===== src/rtl/display_pkg.sv =====
// display_pkg: types and constants shared by the display scheduler slice and
// the seven-segment display top level.
//   sched_state_t : scheduler FSM states
//   digits_t      : eight 4-bit digit values, digit g = word bits [4g+3:4g]
//   idx_width()   : index width for a requester count (minimum 1 bit)
package display_pkg;

  typedef enum logic [1:0] {
    IDLE,
    LOAD,
    DWELL
  } sched_state_t;

  localparam int unsigned NUM_DIGITS = 8;
  localparam int unsigned DIGIT_W    = 4;
  localparam int unsigned WORD_W     = 32;

  typedef logic [NUM_DIGITS-1:0][DIGIT_W-1:0] digits_t;

  function automatic int unsigned idx_width(input int unsigned n);
    return (n > 1) ? $clog2(n) : 1;
  endfunction

endpackage


===== src/rtl/display_scheduler_if.sv =====
// display_scheduler_if: requester-side and display-side signals of the
// display scheduler.
//   req, src_data, live, hold            : driven by the debug taps (master)
//   grant, ack, active_src, busy, bcds   : driven by the scheduler (slave)
interface display_scheduler_if #(
  parameter int unsigned NUM_SRC = 4
);
  import display_pkg::*;

  localparam int unsigned IDX_W = idx_width(NUM_SRC);

  logic [NUM_SRC-1:0]             req;
  logic [NUM_SRC-1:0][WORD_W-1:0] src_data;
  logic                           live;
  logic                           hold;
  logic [NUM_SRC-1:0]             grant;
  logic                           ack;
  logic [IDX_W-1:0]               active_src;
  logic                           busy;
  digits_t                        bcds;

  modport master (
    output req, src_data, live, hold,
    input  grant, ack, active_src, busy, bcds
  );

  modport slave (
    input  req, src_data, live, hold,
    output grant, ack, active_src, busy, bcds
  );

endinterface


===== src/rtl/rr_pick.sv =====
// rr_pick: combinational circular first-one finder.
//   req   : request vector
//   ptr   : last winner; the scan starts at ptr+1 and wraps, ptr itself last
//   idx   : winning index (0 when none)
//   valid : at least one request present
module rr_pick #(
  parameter int unsigned NUM_SRC = 4,
  parameter int unsigned IDX_W   = 2
) (
  input  logic [NUM_SRC-1:0] req,
  input  logic [IDX_W-1:0]   ptr,
  output logic [IDX_W-1:0]   idx,
  output logic               valid
);

  always_comb begin
    int unsigned j;
    j     = 0;
    idx   = '0;
    valid = 1'b0;
    for (int unsigned i = 1; i <= NUM_SRC; i++) begin
      j = 32'(ptr) + i;
      if (j >= NUM_SRC) j = j - NUM_SRC;
      if (!valid && req[j[IDX_W-1:0]]) begin
        valid = 1'b1;
        idx   = j[IDX_W-1:0];
      end
    end
  end

endmodule


===== src/rtl/display_scheduler.sv =====
// display_scheduler: round-robin time-sharing of the 8-digit display between
// NUM_SRC debug requesters, each granted for DWELL_CYCLES after a 1-cycle LOAD.
//   clock : system clock, rising edge
//   reset : synchronous, active-low
//   bus   : display_scheduler_if.slave (req/src_data/live/hold in,
//           grant/ack/active_src/busy/bcds out, all outputs registered)
// Optional build macro DISPLAY_SCHED_PREEMPT_EN: source 0 preempts any other
// dwelling source, ignoring hold.
module display_scheduler
  import display_pkg::*;
#(
  parameter int unsigned NUM_SRC      = 4,
  parameter int unsigned DWELL_CYCLES = 100_000_000
) (
  input  logic                clock,
  input  logic                reset,
  display_scheduler_if.slave  bus
);

  localparam int unsigned     IDX_W   = idx_width(NUM_SRC);
  localparam int unsigned     CNT_W   = $clog2(DWELL_CYCLES);
  localparam logic [CNT_W-1:0] CNT_MAX = CNT_W'(DWELL_CYCLES - 1);

  sched_state_t       state_q, state_d;
  logic [IDX_W-1:0]   ptr_q, ptr_d;
  logic [IDX_W-1:0]   active_q, active_d;
  logic [NUM_SRC-1:0] grant_q, grant_d;
  logic               ack_q, ack_d;
  logic               busy_q, busy_d;
  logic [WORD_W-1:0]  shadow_q, shadow_d;
  logic [CNT_W-1:0]   cnt_q, cnt_d;
  digits_t            bcds_q;

  logic [IDX_W-1:0]   pick_idx;
  logic               pick_valid;

  // ptr_q is both the round-robin pointer and the current selection.
  rr_pick #(
    .NUM_SRC (NUM_SRC),
    .IDX_W   (IDX_W)
  ) u_pick (
    .req   (bus.req),
    .ptr   (ptr_q),
    .idx   (pick_idx),
    .valid (pick_valid)
  );

  always_ff @(posedge clock) begin
    if (!reset) begin
      state_q  <= IDLE;
      ptr_q    <= IDX_W'(NUM_SRC - 1);
      active_q <= '0;
      grant_q  <= '0;
      ack_q    <= 1'b0;
      busy_q   <= 1'b0;
      shadow_q <= '0;
      cnt_q    <= '0;
      bcds_q   <= '0;
    end else begin
      state_q  <= state_d;
      ptr_q    <= ptr_d;
      active_q <= active_d;
      grant_q  <= grant_d;
      ack_q    <= ack_d;
      busy_q   <= busy_d;
      shadow_q <= shadow_d;
      cnt_q    <= cnt_d;
      bcds_q   <= digits_t'(shadow_q);
    end
  end

  always_comb begin
    state_d  = state_q;
    ptr_d    = ptr_q;
    active_d = active_q;
    grant_d  = grant_q;
    ack_d    = 1'b0;
    shadow_d = shadow_q;
    cnt_d    = cnt_q;

    case (state_q)
      IDLE: begin
        if (pick_valid) begin
          state_d  = LOAD;
          ptr_d    = pick_idx;
          active_d = pick_idx;
        end
      end

      LOAD: begin
        grant_d        = '0;
        grant_d[ptr_q] = 1'b1;
        ack_d          = 1'b1;
        shadow_d       = bus.src_data[ptr_q];
        cnt_d          = '0;
        state_d        = DWELL;
      end

      DWELL: begin
        if (cnt_q != CNT_MAX) cnt_d = cnt_q + CNT_W'(1);
        if (bus.live) shadow_d = bus.src_data[ptr_q];
        // Dwell end and early release share one exit; hold blocks both.
        // The old grant stays visible through the following LOAD cycle.
        if ((cnt_q == CNT_MAX || !bus.req[ptr_q]) && !bus.hold) begin
          if (pick_valid) begin
            state_d  = LOAD;
            ptr_d    = pick_idx;
            active_d = pick_idx;
          end else begin
            state_d = IDLE;
            grant_d = '0;
          end
        end
`ifdef DISPLAY_SCHED_PREEMPT_EN
        if (bus.req[0] && ptr_q != '0) begin
          state_d  = LOAD;
          ptr_d    = '0;
          active_d = '0;
        end
`endif
      end

      default: state_d = IDLE;
    endcase

    busy_d = (state_d != IDLE);
  end

  assign bus.grant      = grant_q;
  assign bus.ack        = ack_q;
  assign bus.busy       = busy_q;
  assign bus.active_src = active_q;
  assign bus.bcds       = bcds_q;

endmodule


===== src/flat_wrapper.sv =====
// flat-port wrapper written by rule: the top's interface ports become plain ports
module display_scheduler_flat import display_pkg::*;
#(
  parameter int unsigned NUM_SRC      = 4,
  parameter int unsigned DWELL_CYCLES = 100_000_000
)
  (clock, reset, bus_req, bus_src_data, bus_live, bus_hold, bus_grant, bus_ack, bus_active_src, bus_busy, bus_bcds);
  display_scheduler_if #(.NUM_SRC(NUM_SRC)) bus_i ();
  input  logic clock;
  input  logic reset;
  input wire logic [$bits(bus_i.req)-1:0] bus_req;
  input wire logic [$bits(bus_i.src_data)-1:0] bus_src_data;
  input wire logic [$bits(bus_i.live)-1:0] bus_live;
  input wire logic [$bits(bus_i.hold)-1:0] bus_hold;
  output wire logic [$bits(bus_i.grant)-1:0] bus_grant;
  output wire logic [$bits(bus_i.ack)-1:0] bus_ack;
  output wire logic [$bits(bus_i.active_src)-1:0] bus_active_src;
  output wire logic [$bits(bus_i.busy)-1:0] bus_busy;
  output wire logic [$bits(bus_i.bcds)-1:0] bus_bcds;
  assign bus_i.req = bus_req;
  assign bus_i.src_data = bus_src_data;
  assign bus_i.live = bus_live;
  assign bus_i.hold = bus_hold;
  assign bus_grant = bus_i.grant;
  assign bus_ack = bus_i.ack;
  assign bus_active_src = bus_i.active_src;
  assign bus_busy = bus_i.busy;
  assign bus_bcds = bus_i.bcds;
  display_scheduler #(.NUM_SRC(NUM_SRC), .DWELL_CYCLES(DWELL_CYCLES)) u_core (.clock(clock), .reset(reset), .bus(bus_i));
endmodule

===== config.mk =====
export PLATFORM = asap7
export DESIGN_NAME = display_scheduler_flat
export DESIGN_NICKNAME = d
export VERILOG_FILES = /design/src/rtl/display_pkg.sv /design/src/rtl/display_scheduler_if.sv /design/src/rtl/rr_pick.sv /design/src/rtl/display_scheduler.sv /design/src/flat_wrapper.sv
export SDC_FILE = /design/constraint.sdc
export NUM_CORES = 1
export LEC_CHECK = 0
export BUFFER_PORTS_ARGS = -buffer_cell BUFx2_ASAP7_75t_R
export CORE_MARGIN = 2
export CORE_UTILIZATION = 45
export CORNER = TC
export CTS_CLUSTER_DIAMETER = 20
export DETAILED_ROUTE_END_ITERATION = 10
export MAX_ROUTING_LAYER = M5
export PLACE_DENSITY = 0.72
export SYNTH_ARGS = -nofsm -noshare
export SYNTH_HDL_FRONTEND = slang
export SYNTH_SLANG_ARGS = --single-unit

===== constraint.sdc =====
# times in ps, capacitances in fF
create_clock -name clock -period 441 [get_ports clock]
set_clock_uncertainty 5 [all_clocks]
set_input_delay 88.2 -clock clock [delete_from_list [all_inputs] [get_ports clock]]
set_output_delay 88.2 -clock clock [all_outputs]
set_load 0.5 [all_outputs]

==> results of run 1 <==
-- stage by stage --
step	total power [mW]	cell area (um^2)
global placement	0.614	94.6
CTS	0.859	98.0
finish	0.854	98.0
global route	0.881	98.0
floorplan	0.569	81.8
detailed placement	0.615	94.6
-- area by class of cell --
class	count	share of cell area
Sequential cell	103	0.307
Multi-Input combinational cell	462	0.452
Tap cell	98	0.0292
Timing Repair Buffer	186	0.141
Clock buffer	14	0.0317
Clock inverter	2	0.00253
Inverter	82	0.0368
-- cell usage in the layout (no fill, tap or decap), types with 2 or more instances in the layout --
cell	synthesis	final
OR4x1	8	8
NOR2x1	71	71
AO32x1	2	2
OA211x2	45	45
AOI22x1	2	2
AO21x1	78	77
AO221x1	2	2
AND5x1	4	4
AOI211x1	3	3
BUFx24	0	5
BUFx6f	3	2
AND3x1	10	10
BUFx3	0	9
OA21x2	43	43
AND4x1	12	12
OR3x1	17	17
AOI21x1	4	4
INVx1	82	81
DFFHQNx1	103	102
OR2x2	42	42
OR5x1	3	3
OAI21x1	14	14
BUFx4	0	9
BUFx2	48	175
AND2x2	88	88
NAND2x1	8	8
-- how the worst max path moves through the flow --
stage                         start               end  cells after the start
finish              u_core.cnt_q[1]  u_core.cnt_q[22]                      6
global route        u_core.cnt_q[1]  u_core.cnt_q[22]                      6
CTS                 u_core.cnt_q[1]  u_core.cnt_q[22]                      6
detailed placement  u_core.cnt_q[1]  u_core.cnt_q[22]                      6
global placement    u_core.cnt_q[1]  u_core.cnt_q[22]                      6
floorplan           u_core.cnt_q[1]  u_core.cnt_q[22]                      9
-- cells by family after synthesis --
group	after synthesis	share of synthesized area
AO/OA/AOI/OAI	194	0.245
XOR/XNOR	1	0.00196
buffers and inverters	133	0.0919
flip-flops	103	0.367
AND/OR/NAND/NOR	267	0.294
-- per-layer routing --
layer | vias up | track usage | wire length (um)
M6 | 0 | - | 0
M1 | 2603 | - | -
M5 | 0 | 0.0361 | 132
M4 | 93 | 0.0603 | 296
M7 | - | - | 0
M3 | 350 | 0.124 | 762
M2 | 3074 | 0.148 | 689
-- power by group through the flow --
stage               Sequential (mW)  Combinational [mW]  Clock, mW
finish                        0.340               0.260      0.254
global route                  0.342               0.275      0.264
CTS                           0.341               0.263      0.256
detailed placement            0.353               0.262          0
global placement              0.353               0.261          0
floorplan                     0.349               0.220          0
-- sequential cells by signal, summed over array words and instances (netlist names) --
register               cells
u_core.state_q             2
u_core.bus.busy            1
u_core.shadow_q           32
u_core.ptr_q               2
u_core.cnt_q              27
u_core.bus.bcds           32
u_core.bus.active_src      2
u_core.bus.ack             1
u_core.bus.grant           4
-- cells in the mapped netlist, drive strengths merged --
cell type / count / area [um^2]
AND2: 88 / 7.70
AND3: 11 / 0.977
AND4: 12 / 1.22
AND5: 4 / 0.467
AO21: 78 / 6.82
AO221: 2 / 0.292
AO32: 2 / 0.233
AOI21: 4 / 0.467
AOI211: 3 / 0.525
AOI22: 2 / 0.292
BUF: 51 / 3.94
DFFHQN: 103 / 30.0
INV: 82 / 3.59
NAND2: 8 / 0.700
NAND3: 1 / 0.160
NOR2: 71 / 6.21
NOR3: 1 / 0.160
OA21: 43 / 4.39
OA211: 45 / 5.25
OA22: 1 / 0.146
OAI21: 14 / 1.63
OR2: 42 / 3.67
OR3: 17 / 1.49
OR4: 8 / 0.816
OR5: 4 / 0.481
XOR2: 1 / 0.160
-- critical path, stage by stage (launching register included) --
cell	delay [ps]
DFFHQNx1	72
OR5x1	75
OR5x1	57
OR3x1	53
OR3x1	41
OR4x1	43
OAI21x1	10
==> metrics.md, run 1 <==
| Metric | Value |
|---|---|
| End of the worst register-to-register path | u_core.cnt_q[22] |
| Die ar. | 306 um^2 |
| Power Dens Cells | 8720 nW/um^2 |
| Clock sink count | 103 |
| Post-Route WL | 1.88 mm |
| Status | finished clean |
| Max-slew violations | 0 |
| Vias in the first global route | 5812 |
| DRT iter0 DRCs | 157 |
| Crit path kind | register to register |
| Fmax | 2.70 GHz |
| Hold_sp | u_core.shadow_q[16] |
| Dpl hpwl | 1.47 mm |
| Final cell count without fillers | 947 |
| Period utilization | 0.841 |
| CTS Buf Count | 9 |
| Core ar. | 177 um^2 |
| Routability cong. | 0.636 |
| Maxcap violations | 0 |
| Sequential share of the synthesized area | 0.367 |
| First-pass GRT wire length | 2.89 mm |
| Final Critical Period | 371 ps |
| Post-Syn Nets | 834 |
| Detailed-route DRC error count | 0 |
| Layout area overhead | 19.7% |
| Clock power frac | 0.297 |
| Reg2Reg Depth | 6 |
| Row count | 49 |
| Actual slew at the worst max-slew pin | 139 ps |
| VDD IR max | 2.99 mV |
| Largest net degree at the start of global routing | 58 |
| Comb pwr share | 0.305 |
| Unrepaired setup endpoints after global routing | false |
| Cell variety after synth | 29 |
| Chip width | 17.5 um |
| Share of cells above drive strength 1 | 0.503 |
| Number of vias per cell | 6.46 |
| Switch Pwr | 0.238 mW |
| Syn Inst Count | 698 |
| Setup TNS | 0 ps |
| Slew HR | 0.565 |
| Setup bufs post-CTS | 0 |
| Core Util, Final | 0.553 |
| Switch share | 0.279 |
| Worst path required time | 490 ps |
| Final worst slack | 70.0 ps |
| Initial Utilization | 0.462 |
| # fillers | 960 |
| TritonRoute pass-1 iters | 4 |
| Ant diodes | 0 |
| Setup violators final | 0 |
| Synth Register Bits | 103 |
| Grt ovf | 0 |
| Hold EP | u_core.bus.bcds[16] |
| Leakage power | 91.1 nW |
| Area of the multi-input gates | 44.3 um^2 |
| Register-to-register setup slack | 70 ps |
| WL/cell | 1.99 um |
| Hold-fix buffers, CTS | 0 |
| Max Root-Sink Buffers | 2 |
| CTS tree | built |
| Synthesis Warnings | 1 |
| Setup crit start kind | register |
| Mean area per synthesized cell | 0.117 um^2 |
| Pint | 0.616 mW |
| Post-DRT Antenna Nets | 0 |
| Hold Slack | 50.3 ps |
| Endpoint class of the critical path | register |
| IO buf count | 175 |
| NumNets Final | 980 |
| Gr usage total | 0.0964 |
| Clock-pin slew on the worst setup and hold paths | 32 ps |
| # resized after CTS | 0 |
| Worst min path class | register to register |
| CTS H-tree lvls | 3 |
| Inst Count DP | 931 |
| Pre-CTS worst setup slack | 73.7 ps |
| Clock latency on the worst-skew pair | 69 ps |
| Mapped cell area | 81.8 um^2 |
| Worst hold path depth | 1 |
| Reg2reg start | u_core.cnt_q[1] |
| Root buf cell | BUFx4 |
| Largest fanout on the critical path | 8 |
| Register area | 30.0 um^2 |
| Critical Path AT | 420 ps |
| Reg power frac | 0.398 |
| Final hold violations | 0 |
| DR vias | 6120 |
| Io pins | 176 |
| Die Y | 17.5 um |
Power figures use the tool's default switching activity.
==> inputs of run 2 (changes only) <==
Clock period 441 ps to 350 ps, I/O delays scaled along.
==> run 2 against run 1 <==
  * Design area increased by 0.37%
  * Utilization increased by 0.21 points
  * Sequential power rose by 26%
  * Fmax up 9.8%
  * Global-route usage is 0.097 points higher
  * Critical path type unchanged
  * Critical endpoint unchanged
  * Largest power group unchanged
==> metrics.md, run 2 (synthesis gave the netlist of run 1 again) <==
| Metric | Value |
|---|---|
| Clock-pin slew on the worst setup and hold paths | 33 ps (about the same) |
| DR vias | 6250 (+2.1%) |
| # resized after CTS | 0 (unchanged) |
| # fillers | 973 (+1.4%) |
| Max Root-Sink Buffers | 2 (unchanged) |
| M2 WL | 711 um (+3.2%) |
| CTS tree | built |
| Clock sink count | 103 (unchanged) |
| CTS Buf Count | 9 (unchanged) |
| Final hold violations | 0 (unchanged) |
| Detailed-route DRC error count | 0 (unchanged) |
| M2 global-route usage | 0.154 (+0.00526) |
| Setup crit start kind | register |
| CTS H-tree lvls | 3 (unchanged) |
| DRT iter0 DRCs | 162 (+3.2%) |
| Final Critical Period | 338 ps (-33.1 ps) |
| Chip width | 17.5 um (unchanged) |
| Critical Path AT | 386 ps (-34 ps) |
| Die Y | 17.5 um (unchanged) |
| Status | finished clean |
| Routability cong. | 0.640 (+0.68%) |
| Row count | 49 (unchanged) |
| Leakage power | 92.0 nW (+0.95%) |
| Hold Slack | 38.9 ps (-11.4 ps) |
| Crit. Startpoint | u_core.cnt_q[13] |
| Actual slew at the worst max-slew pin | 113 ps (-26.3 ps) |
| Global route hottest layer | M2 |
| First-pass GRT wire length | 2.93 mm (+1.2%) |
| Grt ovf | 0 (unchanged) |
| Power Dens Cells | 9980 nW/um^2 (+14%) |
| Worst min path class | primary input to register |
| Most frequent cells in the layout | 175 x BUFx2, 102 x DFFHQNx1, 88 x AND2x2, 81 x INVx1, 77 x AO21x1 |
| Most common cell after layout, fill and taps aside | BUFx2 |
| Setup violators final | 0 (unchanged) |
| Hold-fix buffers, CTS | 0 (unchanged) |
| WL M3 | 754 um (-1.0%) |
| Post-DRT Antenna Nets | 0 (unchanged) |
| Layout area overhead | 20.2% |
| Root buf cell | BUFx4 |
| Largest fanout on the critical path | 8 (unchanged) |
| Crit path kind | register to register |
| Max-slew violations | 0 (unchanged) |
| Ant diodes | 0 (unchanged) |
| Largest net degree at the start of global routing | 43 (-26%) |
| Die ar. | 306 um^2 (unchanged) |
| Worst hold path depth | 4 (+3) |
| IO buf count | 175 (unchanged) |
| M4 WL | 299 um (+1.0%) |
| M4 GRT Util | 0.0603 (unchanged) |
| Core ar. | 177 um^2 (unchanged) |
| Fmax | 2.96 GHz (+9.8%) |
| Slew HR | 0.647 (+0.0820) |
| TritonRoute pass-1 iters | 4 (unchanged) |
| Number of vias per cell | 6.49 (+0.43%) |
| Unrepaired setup endpoints after global routing | false |
| Initial Utilization | 0.462 (unchanged) |
| Hold_sp | bus_hold |
| Share of cells above drive strength 1 | 0.512 (+0.00919) |
| Vias in the first global route | 5952 (+2.4%) |
| Dpl hpwl | 1.48 mm (+0.80%) |
| Endpoint class of the critical path | register |
| Period utilization | 0.965 (+0.124) |
| NumNets Final | 996 (+1.6%) |
| Setup bufs post-CTS | 0 (unchanged) |
| Gr usage total | 0.0973 (+0.000974) |
| Worst path required time | 398 ps (-91 ps) |
| M3 Use GR | 0.123 (-0.00167) |
| Overall power | 0.982 mW (+15%) |
| Io pins | 176 (unchanged) |
| WL/cell | 1.97 um (-0.93%) |
| Clock latency on the worst-skew pair | 69 ps (about the same) |
| Reg2reg start | u_core.cnt_q[13] |
| Maxcap violations | 0 (unchanged) |
| Post-Route WL | 1.89 mm (+0.74%) |
| VDD IR max | 2.94 mV (-1.5%) |
| Reg2Reg Depth | 6 (unchanged) |
==> run 2: cell types whose count changed in the layout (fill, tap and decap cells not counted) <==
cell | before | now
CKINVDCx5p33 | 0 | 1
BUFx6f | 2 | 3
BUFx24 | 5 | 1
INVx5 | 1 | 2
INVx6 | 0 | 2
BUFx3 | 9 | 24
==> run 2: stage by stage <==
stage / cell area (um^2) / setup TNS (ps) / utilization / instances / worst slack (ps)
after detailed placement: 96.1 / 0 / 0.542 / 947 / 15.7
final: 98.3 / 0 / 0.555 / 963 / 12.1
after CTS: 98.3 / 0 / 0.555 / 963 / 15.9
after floorplan: 81.8 / -29.1 / - / 698 / -10.6
after global routing: 98.3 / 0 / 0.555 / 963 / 5.95
after global placement: 96.1 / 0 / 0.542 / 947 / 18.2
==> run 2: per-layer routing <==
metal / vias up / part of all wire
M7: - / 0
M6: 0 / 0
M5: 0 / 0.068
M4: 100 / 0.16
M3: 336 / 0.40
M2: 3179 / 0.38
M1: 2635 / -
==> run 2: worst max-delay path, stage by stage (launching register included) <==
cell      delay (ps)
DFFHQNx1          59
OR4x1             51
OR5x2             62
OR3x1             52
OR3x1             42
OR4x1             38
OAI21x1           10
==> run 2: cell type report <==
type | count | area (um^2) | area share
flip-flops and latches | 103 | 30.0 | 0.306
repair buffers | 202 | 15.3 | 0.156
clock inverters | 6 | 0.904 | 0.00919
inverters | 82 | 3.60 | 0.0366
multi-input cells | 462 | 44.3 | 0.450
clock buffers | 10 | 1.36 | 0.0138
well taps | 98 | 2.86 | 0.0291
==> run 2: worst paths after layout <==
path	end	slack, ps
worst max-delay path	u_core.cnt_q[22]	12
worst min-delay path	u_core.state_q[1]	39
worst max register to register	u_core.cnt_q[22]	12
worst min register to register	u_core.bus.bcds[13]	47
==> run 2: power breakdown <==
part | internal, mW | switching (mW)
clock network | 0.0878 | 0.133
registers | 0.405 | 0.0244
logic | 0.182 | 0.149
total | 0.675 | 0.306
==> inputs of run 3 (changes only) <==
Settings changed: REMOVE_ABC_BUFFERS from default to 1.
==> run 3 against run 2 <==
  * Sequential power hardly changed
  * Worst hold slack worse by 4.1 ps
  * Sequential cell count unchanged
  * Highest routed layer unchanged
  * Non-clock buffer count shrank 2
  * First-iteration DRC count shrank 28%
  * Utilization grew 0.16 points
  * Die area unchanged
  * Wire length is 3.9% lower
  * Count of clock-buffer cells in the layout rose by 3
  * Largest power group unchanged
  * Worst setup slack improved by 0.74 ps
==> metrics.md, run 3 (synthesis gave the netlist of run 1 again) <==
| Metric | Value |
|---|---|
| Status | finished clean |
| Final instance area | 98.6 um^2 (+0.28%) |
| Share of cells above drive strength 1 | 0.511 (-0.00113) |
| Critical Path AT | 385 ps (about the same) |
| Dpl hpwl | 1.40 mm (-5.2%) |
| WL/cell | 1.89 um (-3.7%) |
| VDD IR max | 2.78 mV (-5.5%) |
| # resized after CTS | 0 (unchanged) |
| Largest fanout on the critical path | 8 (unchanged) |
| DRT iter0 DRCs | 116 (-28%) |
| Hold Slack | 34.8 ps (-4.13 ps) |
| Fmax | 2.97 GHz (+0.22%) |
| Routability cong. | 0.607 (-5.2%) |
| Io pins | 176 (unchanged) |
| Gr usage total | 0.0928 (-0.00457) |
| Post-Route WL | 1.82 mm (-3.9%) |
| Area after DPL | 96.0 um^2 (about the same) |
| Largest net degree at the start of global routing | 69 (+60%) |
| Die Y | 17.5 um (unchanged) |
| Root buf cell | BUFx4 |
| Highest Signal Layer | M5 |
| Hold-fix buffers, CTS | 0 (unchanged) |
| Clock sink count | 103 (unchanged) |
| Ant diodes | 0 (unchanged) |
| WL M3 | 715 um (-5.2%) |
| Unrepaired setup endpoints after global routing | false |
| CTS Buf Count | 9 (unchanged) |
| Vias in the first global route | 5854 (-1.6%) |
| Setup violators final | 0 (unchanged) |
| Leakage power | 93.0 nW (+1.0%) |
| Worst path required time | 398 ps (about the same) |
| TritonRoute pass-1 iters | 4 (unchanged) |
| Actual slew at the worst max-slew pin | 135 ps (+21.8 ps) |
| Max Root-Sink Buffers | 2 (unchanged) |
| Crit path kind | register to register |
| Reg2reg start | u_core.cnt_q[14] |
| Setup TNS | 0 ps (unchanged) |
| Most common cell after layout, fill and taps aside | BUFx2 |
| Setup crit start kind | register |
| Setup bufs post-CTS | 0 (unchanged) |
| Hold_sp | reset |
| First-pass GRT wire length | 2.81 mm (-4.1%) |
| Detailed-route DRC error count | 0 (unchanged) |
| Chip width | 17.5 um (unchanged) |
| Initial Utilization | 0.462 (unchanged) |
| Core Util, Final | 0.557 (+0.00156) |
| Inst Count DP | 945 (-0.21%) |
| DR vias | 6246 (-0.064%) |
| IO buf count | 175 (unchanged) |
| Period utilization | 0.963 (-0.00210) |
| Post-DRT Antenna Nets | 0 (unchanged) |
| Number of vias per cell | 6.50 (+0.14%) |
| Slew HR | 0.579 (-0.0681) |
| Endpoint class of the critical path | register |
| Worst min path class | primary input to register |
| Clock latency on the worst-skew pair | 68 ps (about the same) |
| Clock-pin slew on the worst setup and hold paths | 29 ps (-4 ps) |
| Grt ovf | 0 (unchanged) |
| NumNets Final | 994 (-0.20%) |
| M2 WL | 702 um (-1.3%) |
| Layout area overhead | 20.5% |
| CTS tree | built |
| Max-slew violations | 0 (unchanged) |
| Crit. Startpoint | u_core.cnt_q[14] |
| Row count | 49 (unchanged) |
| Core ar. | 177 um^2 (unchanged) |
| Final cell count without fillers | 961 (-0.21%) |
| Maxcap violations | 0 (unchanged) |
| CTS H-tree lvls | 3 (unchanged) |
| Final hold violations | 0 (unchanged) |
| Most frequent cells in the layout | 176 x BUFx2, 102 x DFFHQNx1, 88 x AND2x2, 81 x INVx1, 77 x AO21x1 |
| Power Dens Cells | 10300 nW/um^2 (+3.4%) |
| Die ar. | 306 um^2 (unchanged) |
| M4 WL | 251 um (-16%) |
| Final Critical Period | 337 ps (-0.735 ps) |
==> run 3: changes by cell type in the layout (fill, tap and decap cells not counted), sizes merged <==
cell     change
INV          -2
BUF          +1
CKINVDC      -1
==> run 3: worst paths after layout <==
check | slack [ps] | to | depth (start not counted)
max reg2reg | 13 | u_core.cnt_q[22] | 6
min | 35 | u_core.cnt_q[21] | 3
min reg2reg | 47 | u_core.bus.bcds[14] | 1
max | 13 | u_core.cnt_q[22] | 6
==> run 3: report_power, final <==
group | internal [mW] | switching, mW | total, mW
registers | 0.405 | 0.0267 | 0.432
clock network | 0.139 | 0.121 | 0.260
logic | 0.182 | 0.144 | 0.326
==> run 3: critical path, stage by stage, from the launching register on <==
cell      delay (ps)
DFFHQNx1          58
OR4x1             52
OR5x2             62
OR3x1             52
OR3x1             41
OR4x1             43
OAI21x1           10
==> run 3: final cells by class <==
| cell class | instances | area, um^2 |
|---|---|---|
| Fill cell | 983 | 78.6 |
| Multi-Input combinational cell | 462 | 44.3 |
| Sequential cell | 103 | 30.0 |
| Timing Repair Buffer | 200 | 15.2 |
| Inverter | 82 | 3.60 |
| Tap cell | 98 | 2.86 |
| Clock buffer | 13 | 2.30 |
| Clock inverter | 3 | 0.292 |
==> run 3: metrics by stage <==
step           total power [mW]  setup WS [ps]
2_1_floorplan             0.698           -251
3_3_place_gp              0.775           18.4
3_5_place_dp              0.777           14.5
4_1_cts                    1.03           12.4
5_1_grt                    1.05           2.65
6_report                   1.02           12.8
==> run 3: metal layers <==
layer / global-route usage / vias up
M4: 0.0501 / 124
M6: - / 0
M1: - / 2631
M5: 0.0386 / 0
M2: 0.149 / 3127
M3: 0.117 / 364
M7: - / -
